**src/rtl/mole_round_scheduler.sv**
```systemverilog
// mole_round_scheduler
//
// Runs one whack-a-mole game across NUM_MOLES LEDs. After a start pulse the
// scheduler alternates between an all-dark GAP phase (GAP_MS milliseconds)
// and an UP phase, where one pseudo-randomly chosen mole is lit for up_ms
// milliseconds. Each UP phase ends with a hit (the matching button pulse) or
// a miss (the window runs out). The game ends after ROUNDS pop-ups.
//
// Ports:
//   clk          system clock
//   reset        asynchronous, active-high reset
//   ms_tick      one-cycle pulse per millisecond
//   start        one-cycle pulse, begins a game from IDLE or DONE
//   up_ms        mole-up window in ms, sampled when a mole pops up
//   buttons      debounced one-cycle press pulses, one bit per mole
//   leds         one-hot lit mole, or all zero
//   active_mole  index of the current (or most recent) mole
//   score        hits this game, saturating at 255
//   misses       timeouts this game, saturating at 255
//   busy         high while a game is in progress (GAP or UP)
//   game_over    high once the game has finished (DONE)

module mole_round_scheduler #(
  parameter int         NUM_MOLES = 4,
  parameter int         MAX_MS    = 2047,
  parameter int         GAP_MS    = 500,
  parameter int         ROUNDS    = 20,
  parameter logic [7:0] LFSR_SEED = 8'hA5
) (
  input  logic                         clk,
  input  logic                         reset,
  input  logic                         ms_tick,
  input  logic                         start,
  input  logic [$clog2(MAX_MS)-1:0]    up_ms,
  input  logic [NUM_MOLES-1:0]         buttons,
  output logic [NUM_MOLES-1:0]         leds,
  output logic [$clog2(NUM_MOLES)-1:0] active_mole,
  output logic [7:0]                   score,
  output logic [7:0]                   misses,
  output logic                         busy,
  output logic                         game_over
);

  localparam int TW = $clog2(MAX_MS);
  localparam int MW = $clog2(NUM_MOLES);

  // A zero-length phase would never expire, so it is stretched to 1 ms.
  localparam logic [TW-1:0] GAP_LOAD = (GAP_MS == 0) ? TW'(1) : TW'(GAP_MS);
  localparam logic [7:0]    ROUNDS_L = 8'(ROUNDS);

  typedef enum logic [1:0] {
    IDLE,
    GAP,
    UP,
    DONE
  } state_t;

  state_t        state, state_d;
  logic [TW-1:0] timer, timer_d;
  logic [7:0]    round_cnt, round_cnt_d;
  logic [7:0]    score_q, score_d;
  logic [7:0]    misses_q, misses_d;
  logic [7:0]    lfsr, lfsr_d;
  logic [MW-1:0] mole, mole_d;

  logic          expire;
  logic          hit;
  logic [TW-1:0] up_load;
  logic [7:0]    next_cnt;
  logic [MW-1:0] pick;

  // A phase ends on the tick that would take the timer from 1 to 0, so a
  // load of N lasts exactly N ticks.
  assign expire   = ms_tick && (timer == TW'(1));
  assign hit      = buttons[mole];
  assign up_load  = (up_ms == '0) ? TW'(1) : up_ms;
  assign next_cnt = round_cnt + 8'd1;

  // Candidate mole from the LFSR low bits. If it repeats the previous mole
  // the next index is used instead; NUM_MOLES is a power of two, so the
  // natural wrap of the MW-bit add gives the modulo. The first pop-up of a
  // game has no predecessor and is taken as-is.
  always_comb begin
    pick = lfsr[MW-1:0];
    if ((round_cnt != 8'd0) && (pick == mole)) begin
      pick = pick + MW'(1);
    end
  end

  // Next-state and datapath logic. Everything holds by default; the LFSR
  // free-runs every cycle and the timer counts down on each ms tick unless
  // a state transition reloads it.
  always_comb begin
    state_d     = state;
    timer_d     = timer;
    round_cnt_d = round_cnt;
    score_d     = score_q;
    misses_d    = misses_q;
    mole_d      = mole;
    lfsr_d      = {1'b0, lfsr[7:1]} ^ (lfsr[0] ? 8'hB8 : 8'h00);

    if (ms_tick && (timer != '0)) begin
      timer_d = timer - TW'(1);
    end

    case (state)
      IDLE, DONE: begin
        if (start) begin
          state_d     = GAP;
          timer_d     = GAP_LOAD;
          round_cnt_d = 8'd0;
          score_d     = 8'd0;
          misses_d    = 8'd0;
        end
      end

      GAP: begin
        if (expire) begin
          state_d = UP;
          timer_d = up_load;
          mole_d  = pick;
        end
      end

      UP: begin
        // A hit wins over a timeout landing on the same cycle.
        if (hit || expire) begin
          if (hit) begin
            score_d = (score_q == 8'hFF) ? score_q : score_q + 8'd1;
          end else begin
            misses_d = (misses_q == 8'hFF) ? misses_q : misses_q + 8'd1;
          end
          round_cnt_d = next_cnt;
          if (next_cnt == ROUNDS_L) begin
            state_d = DONE;
            timer_d = '0;
          end else begin
            state_d = GAP;
            timer_d = GAP_LOAD;
          end
        end
      end

      default: begin
        state_d = IDLE;
      end
    endcase
  end

  // State register; reset aborts a game immediately.
  always_ff @(posedge clk or posedge reset) begin
    if (reset) begin
      state     <= IDLE;
      timer     <= '0;
      round_cnt <= 8'd0;
      score_q   <= 8'd0;
      misses_q  <= 8'd0;
      mole      <= '0;
      lfsr      <= LFSR_SEED;
    end else begin
      state     <= state_d;
      timer     <= timer_d;
      round_cnt <= round_cnt_d;
      score_q   <= score_d;
      misses_q  <= misses_d;
      mole      <= mole_d;
      lfsr      <= lfsr_d;
    end
  end

  // Outputs come straight from registers, so leds fall as soon as reset
  // clears the state register.
  assign leds        = (state == UP) ? (NUM_MOLES'(1) << mole) : '0;
  assign active_mole = mole;
  assign score       = score_q;
  assign misses      = misses_q;
  assign busy        = (state == GAP) || (state == UP);
  assign game_over   = (state == DONE);

endmodule

```
**config.mk**
```make
export PLATFORM = asap7
export DESIGN_NAME = mole_round_scheduler
export DESIGN_NICKNAME = d
export VERILOG_FILES = /design/src/rtl/mole_round_scheduler.sv
export SDC_FILE = /design/constraint.sdc
export NUM_CORES = 1
export LEC_CHECK = 0
export ABC_AREA = 1
export BUFFER_PORTS_ARGS = -buffer_cell BUFx3_ASAP7_75t_R
export CAP_MARGIN = 10
export CORE_MARGIN = 1.2
export CORE_UTILIZATION = 45
export CORNER = BC
export CTS_CLUSTER_SIZE = 28
export DETAILED_ROUTE_END_ITERATION = 12
export HOLD_SLACK_MARGIN = 15.0
export PLACE_DENSITY = 0.66
export SLEW_MARGIN = 25
export SYNTH_ARGS = -nofsm -noshare
export SYNTH_HDL_FRONTEND = slang
export SYNTH_SLANG_ARGS = --single-unit
export TNS_END_PERCENT = 1
```
**constraint.sdc**
```tcl
# times in ps, capacitances in fF
create_clock -name clk -period 560 [get_ports clk]
set_clock_uncertainty 20 [all_clocks]
set_input_delay 84 -clock clk [delete_from_list [all_inputs] [get_ports clk]]
set_output_delay 84 -clock clk [all_outputs]
set_load 5 [all_outputs]
```
==> results of run 1 <==
==> kinds of logic (layout without fill, tap and decap cells) <==
group	count (synthesis)	count (layout)	synth area share, %
other	1	47	0.0891
AO/OA/AOI/OAI	84	84	19.1
XOR/XNOR	11	11	3.59
flip-flops	47	47	36.3
buffers and inverters	68	113	7.55
AND/OR/NAND/NOR	165	165	33.4
==> path summary, 6_finish.rpt <==
| check | to | from | slack [ps] |
|---|---|---|---|
| setup / recovery | score[4] | state[1] | 186 |
| hold / removal | state[1] | state[1] | 21 |
| setup reg to reg | score[4] | state[1] | 186 |
| hold reg to reg | state[1] | state[1] | 21 |
| max in group asynchronous | lfsr[2] | reset | 367 |
| min in group asynchronous | score[1] | reset | 60 |
==> registers in the layout, summed over array words and instances, names as in the netlist <==
name and count:
state 2, lfsr 8, timer 11, misses 8, score 8, round_cnt 8
active_mole 2
==> critical path, stage by stage, from the launching register on <==
cell and delay [ps]:
DFFASRHQNx1 55, INVx1 18, AND2x2 41, INVx1 27
AOI21x1 50, NOR2x2 61, AOI21x1 57, NAND2x1 14
NAND2x1 10
==> placed cells by master (no fill, tap or decap), types with 2 or more instances in the layout <==
master       netlist  layout
AND2x2            13      13
AND3x1            22      22
AND4x1             7       7
AO21x1            16      16
AO22x1             2       2
AOI21x1           19      19
BUFx2              3       8
BUFx3              3      43
BUFx8              0       2
DFFASRHQNx1       47      47
INVx1             49      49
INVx2              8       8
INVx4              1       2
NAND2x1           67      67
NAND3x1           12      12
NOR2x1            27      27
NOR2x2             4       4
NOR3x1             5       5
OA21x2            11      11
OAI21x1           31      31
OAI22x1            3       3
OR3x1              2       2
OR4x1              3       3
TIEHIx1            1      47
XOR2x2            11      11
==> power by group through the flow <==
stage | combinational (mW) | sequential [mW] | clock (mW)
floorplan | 0.196 | 0.139 | 0
global placement | 0.223 | 0.141 | 0
detailed placement | 0.224 | 0.141 | 0
CTS | 0.225 | 0.139 | 0.0743
global route | 0.235 | 0.140 | 0.0773
finish | 0.223 | 0.138 | 0.0729
==> layout make-up <==
class | count | area, um^2
inverter | 59 | 2.81
timing repair buffer | 46 | 3.98
tap | 76 | 2.22
sequential | 47 | 17.8
tie | 47 | 2.06
clock buffer | 7 | 0.714
fill | 601 | 49.2
multi-input combinational | 260 | 27.5
clock inverter | 1 | 0.0875
==> layer usage <==
layer | up-vias | wire (um) | GRT usage [%]
M4 | 20 | 81 | 2.38
M6 | 0 | 0 | 0
M7 | - | 0 | 0
M1 | 1343 | - | -
M5 | 0 | 12 | 1.29
M3 | 140 | 451 | 14.4
M2 | 1858 | 377 | 16.8
==> per-stage QoR <==
| step | worst slack, ps | area (um^2) |
|---|---|---|
| 2_1_floorplan | 302 | 51.1 |
| 3_3_place_gp | 197 | 56.2 |
| 3_5_place_dp | 190 | 56.2 |
| 4_1_cts | 183 | 57.2 |
| 5_1_grt | 165 | 57.2 |
| 6_report | 186 | 57.2 |
==> metrics.yaml, run 1 <==
die:
  core_area_um2: 106
  boundaryPins: 43
  rows: 38
  die_h_um: 12.8
  die_area_um2: 165
  fp.dieW_um: 12.8
  start_util_pct: 46.1
power_and_ir_drop:
  seqPwrFrac_pct: 31.9
  sw_frac_of_total_pct: 48.4
  internal-power_mw: 0.224
  max-vdd-ir-drop_mv: 3.81
  p_clk_share_pct: 16.8
  comb_power_share_pct: 51.4
  power.density_nw_per_um2: 7600
  power.switching_mw: 0.210
  p_total_mw: 0.435
  power.leakage_nw: 30.4
run_status:
  status: "finished, final reports clean"
route:
  viasPerCell: 6.19
  wl_um: 923
  antenna_left: 0
  drt-pass1-iter-count: 2
  first_iter_violations: 42
  drc: 0
  vias: 3361
  routedWlPerCell_um: 1.70
clocking:
  cts_buffers: 5
  clk_pin_slew_ps: 32
  cts_resized: 0
  cts_max_path_buffers: 2
  htreeDepth: 2
  clock_latency_ps: 44
  cts_tree: "done"
  cts_sinks: 47
  cts_setup_buffers: 0
  cts_hold_buf: 3
  cts_root_buf: "BUFx2"
finish:
  final_util_pct: 53.8
  syn2layout_area_growth_pct: 16.5
  layout-drive-gt1-share_pct: 22.7
  final_cells: 543
  fin_nets: 485
  n_antenna_cell: 0
worst_setup_path:
  critPathKind: "flip-flop to flip-flop"
  r2r_cells: 8
  worst_setup_path_end_kind: "flip-flop"
  crit_arrival_ps: 383
  startpoint_type: "flip-flop"
  crit_fanout: 23
  crit_required_ps: 569
logic_synthesis:
  async_flop_share_pct: 100
  syn_area_um2: 49.1
  syn-mean-instance-area_um2: 0.131
  yosysWarningCount: 1
  synth_common_cells: "NAND2x1 (67), INVx1 (49), DFFASRHQNx1 (47)"
  synth.distinct_cells: 32
  yosys.area.top_type: "DFFASRHQNx1"
  synth_most_common_cell: "NAND2x1"
  yosysSeqAreaShare_pct: 36.3
  syn_inst: 376
  ys.flop_type: "DFFASRHQNx1"
  synth_top_area_share_pct: 36.3
  synthTopCellsByArea: "DFFASRHQNx1 (36%), NAND2x1 (12%), OAI21x1 (7.4%)"
  synth_seq_cells: 47
place:
  numPortBuffers: 42
  gp_congestion: 0.554
  placed_cells: 532
  hpwl_um: 704
sta:
  fmax_mhz: 2670
  setup_viol: 0
  worst_pin_slew_ps: 174
  period_minus_slack_ps: 374
  maxSlewHeadroom_pct: 45.7
  fin_setup_tns_ps: 0
  finalCritPeriodShare_pct: 66.9
  rsz0062_at_grt: "false"
  hold_violations: 0
  whs_ps: 20.8
  report.final.slew_viol_count: 0
run:
  drv_cap: 0
grt:
  grt_pass1_wl_um: 1540
  overflow: 0
  grt_max_degree: 28
  grt_pass1_vias: 3239
  grt_util_all_layers_pct: 7.15
min_path:
  worstHoldPathCells: 1
  hp-class: "flip-flop to flip-flop"
(Power assumes the default switching activity.)
==> run 2: changes to the inputs <==
ABC_AREA = 0   (was 1)
PLACE_DENSITY = 0.67   (was 0.66)
clock period = 385 ps   (was 560 ps; I/O delays follow)
==> run 2 against run 1 <==
- cell area fell by 14%
- clock-buffer cell count shrank 1
- first-iteration DRC count rose by 33%
- clock power up 36%
- synthesized cell count is 26% lower
- global-route usage rose by 0.15 points
- combinational power is 62% lower
- sequential share of layout area grew 5.2 points
==> metrics.yaml, run 2 <==
power_and_ir_drop:
  power.switching_mw: 0.118  # was 0.210 mW
  sw_frac_of_total_pct: 34.0  # was 48.4%
  internal-power_mw: 0.228  # was 0.224 mW
  p_clk_share_pct: 28.7  # was 16.8%
  power.density_nw_per_um2: 7070  # was 7600 nW/um^2
  comb_power_share_pct: 24.6  # was 51.4%
  seqPwrFrac_pct: 46.7  # was 31.9%
  power.leakage_nw: 25.5  # was 30.4 nW
  max-vdd-ir-drop_mv: 2.31  # was 3.81 mV
logic_synthesis:
  synthTopCellsByArea: "DFFASRHQNx1 (45%), AO21x1 (7.2%), AND3x1 (4.2%)"  # was DFFASRHQNx1 (36%), NAND2x1 (12%), OAI21x1 (7.4%)
  synth_top_area_share_pct: 44.6  # was 36.3%
  synth_most_common_cell: "DFFASRHQNx1"  # was NAND2x1
  syn_area_um2: 39.9  # was 49.1 um^2
  yosys.area.top_type: "DFFASRHQNx1"  # unchanged
  synth-simple-area-share_pct: 23.3  # was 33.4%
  synth.distinct_cells: 35  # was 32
  ys.flop_type: "DFFASRHQNx1"  # unchanged
  synth_compound_area_share_pct: 21.4  # was 19.1%
  yosysSeqAreaShare_pct: 44.6  # was 36.3%
  syn_inst: 278  # was 376
  yosysWarningCount: 1  # unchanged
  synth_fa_ha_area_share_pct: 0  # unchanged
  synth_common_cells: "DFFASRHQNx1 (47), INVx1 (35), AO21x1 (33)"  # was NAND2x1 (67), INVx1 (49), DFFASRHQNx1 (47)
  syn-mean-instance-area_um2: 0.144  # was 0.131 um^2
  synth_comb_area_leader: "simple AND/OR/NAND/NOR gates"  # unchanged
  yosys.area_share.xor_xnor_pct: 4.82  # was 3.59%
  synth_seq_cells: 47  # unchanged
  async_flop_share_pct: 100  # unchanged
route:
  antenna_left: 0  # unchanged
  wl_um: 825  # was 923 um
  first_iter_violations: 56  # was 42
  routedWlPerCell_um: 1.83  # was 1.70 um
  wl_m4_um: 68  # was 81 um
  drc: 0  # unchanged
  vias: 3050  # was 3,361
  viasPerCell: 6.75  # was 6.19
  dr_wl_m3_um: 408  # was 451 um
  drt-pass1-iter-count: 6  # was 2
  drt-m2-wl_um: 316  # was 377 um
worst_setup_path:
  critPathKind: "flip-flop to output port"  # was flip-flop to flip-flop
  r2r-start: "state[1]"  # unchanged
  worst_setup_path_end_kind: "output port"  # was flip-flop
  startpoint_type: "flip-flop"  # unchanged
  r2r_cells: 6  # was 8
  path_cells: "INVx1 -> AND2x2 -> AND3x1 -> BUFx3"  # was INVx1 -> AND2x2 -> INVx1 -> AOI21x1 -> NOR2x2 -> AOI21x1 -> NAND2x1 -> NAND2x1
  r2r-end: "score[4]"  # unchanged
  crit_path_max_incr_delay_ps: 61  # about the same
  crit_required_ps: 307  # was 569 ps
  slowest_stage: "DFFASRHQNx1"  # was NOR2x2
  r2r_slack_ps: 127  # was 186 ps
  cp-endpoint: "leds[1]"  # was score[4]
  crit_arrival_ps: 207  # was 383 ps
  crit_fanout: 19  # was 23
  cp-startpoint: "state[1]"  # unchanged
die:
  fp.dieW_um: 11.8  # was 12.8 um
  rows: 34  # was 38
  die_h_um: 11.8  # was 12.8 um
  core_area_um2: 85.8  # was 106 um^2
  die_area_um2: 140  # was 165 um^2
  boundaryPins: 43  # unchanged
  start_util_pct: 46.5  # was 46.1%
sta:
  setup_viol: 0  # unchanged
  report.final.slew_viol_count: 0  # unchanged
  maxSlewHeadroom_pct: 45.4  # was 45.7%
  rsz0062_at_grt: "false"  # unchanged
  whs_ps: 17.3  # was 20.8 ps
  period_minus_slack_ps: 284
  fin_setup_tns_ps: 0  # unchanged
  worst_pin_slew_ps: 175  # was 174 ps
  finalCritPeriodShare_pct: 73.9
  fmax_mhz: 3520
  setup_slack_ps: 101  # was 186 ps
  hold_violations: 0  # unchanged
clocking:
  htreeDepth: 2  # unchanged
  cts_root_buf: "BUFx2"  # unchanged
  cts_sinks: 47  # unchanged
  cts_resized: 0  # unchanged
  clock_latency_ps: 44  # about the same
  cts_setup_buffers: 0  # unchanged
  cts_buffers: 5  # unchanged
  cts_max_path_buffers: 2  # unchanged
  clk_pin_slew_ps: 35  # was 32 ps
  cts_tree: "done"  # unchanged
finish:
  n_antenna_cell: 0  # unchanged
  fin_nets: 402  # was 485
  layout-drive-gt1-share_pct: 30.2  # was 22.7%
  most-common-layout-cells: "DFFASRHQNx1 (47), TIEHIx1 (47), BUFx3 (44)"  # was NAND2x1 (67), INVx1 (49), DFFASRHQNx1 (47), TIEHIx1 (47), BUFx3 (43)
  top_register: "timer"  # unchanged
  final_area_um2: 49.0  # was 57.2 um^2
  syn2layout_area_growth_pct: 22.7  # was 16.5%
  largest_reg_flops: 11  # unchanged
place:
  gp_congestion: 0.550  # was 0.554
  dp_slack_ps: 131  # was 190 ps
  numPortBuffers: 42  # unchanged
  place_area_um2: 47.1  # was 56.2 um^2
  hpwl_um: 629  # was 704 um
grt:
  overflow: 0  # unchanged
  grt_pass1_vias: 2763  # was 3,239
  grt_util_all_layers_pct: 7.30  # was 7.15%
  grt_pass1_wl_um: 1310  # was 1540 um
  grt_max_degree: 27  # was 28
min_path:
  hp-class: "input port to flip-flop"  # was flip-flop to flip-flop
run:
  drv_cap: 0  # unchanged
run_status:
  status: "finished, final reports clean"  # unchanged
run 2: area by class of cell:
| type | instances | area, um^2 |
|---|---|---|
| Tap cell | 68 | 1.98 |
| Fill cell | 487 | 36.8 |
| Tie cell | 47 | 2.06 |
| Sequential cell | 47 | 17.8 |
| Multi-Input combinational cell | 186 | 19.8 |
| Timing Repair Buffer | 59 | 4.94 |
| Inverter | 37 | 1.65 |
| Clock buffer | 6 | 0.539 |
| Clock inverter | 2 | 0.190 |
run 2: cell families (layout without fill, tap and decap cells):
family,count (synthesis),in the layout
other,1,47
DFF,47,47
AOI/OAI and AO/OA,77,77
buffers and inverters,44,104
xor gates and xnor gates,12,12
and+or+nand+nor,97,97
run 2: through the flow:
stage	power (mW)	util (%)	instances
6_report	0.346	57.1	452
5_1_grt	0.358	57.1	452
4_1_cts	0.348	57.0	451
3_5_place_dp	0.249	55.0	429
3_3_place_gp	0.248	55.0	429
2_1_floorplan	0.234	-	324
run 2: power by group through the flow:
stage	clock, mW	combinational (mW)	sequential (mW)
final	0.0993	0.0852	0.162
after global routing	0.106	0.0893	0.163
after CTS	0.101	0.0852	0.162
after detailed placement	0	0.0825	0.166
after global placement	0	0.0820	0.166
after floorplan	0	0.0700	0.164
run 2: critical path, delay by kind of cell (launching register included):
kind,cells,cell delay (ps)
flops,1,61
buf+inv,2,37
simple gates,2,63
run 2: worst min-delay path by stage:
stage / start / end / slack (ps) / depth (start not counted)
3_3_place_gp: lfsr[7] / lfsr[6] / 11 / 1
3_5_place_dp: lfsr[7] / lfsr[6] / 12 / 1
4_1_cts: up_ms[1] / timer[1] / 16 / 3
2_1_floorplan: lfsr[2] / lfsr[1] / 11 / 1
5_1_grt: up_ms[1] / timer[1] / 16 / 3
6_report: up_ms[1] / timer[1] / 17 / 3
run 2: timing repair:
action / in CTS / in global routing
endpoints found under the hold margin: 12 / 1
hold buffers: 14 / 1
setup endpoints to repair: 0 / 0
run 2: layer usage:
| layer | vias up | GRT usage (%) | share of wire [%] |
|---|---|---|---|
| M1 | 1144 | - | - |
| M2 | 1701 | 16.9 | 38 |
| M3 | 175 | 14.9 | 49 |
| M4 | 30 | 1.88 | 8.2 |
| M5 | 0 | 1.94 | 3.8 |
| M6 | 0 | 0 | 0 |
| M7 | - | 0 | 0 |
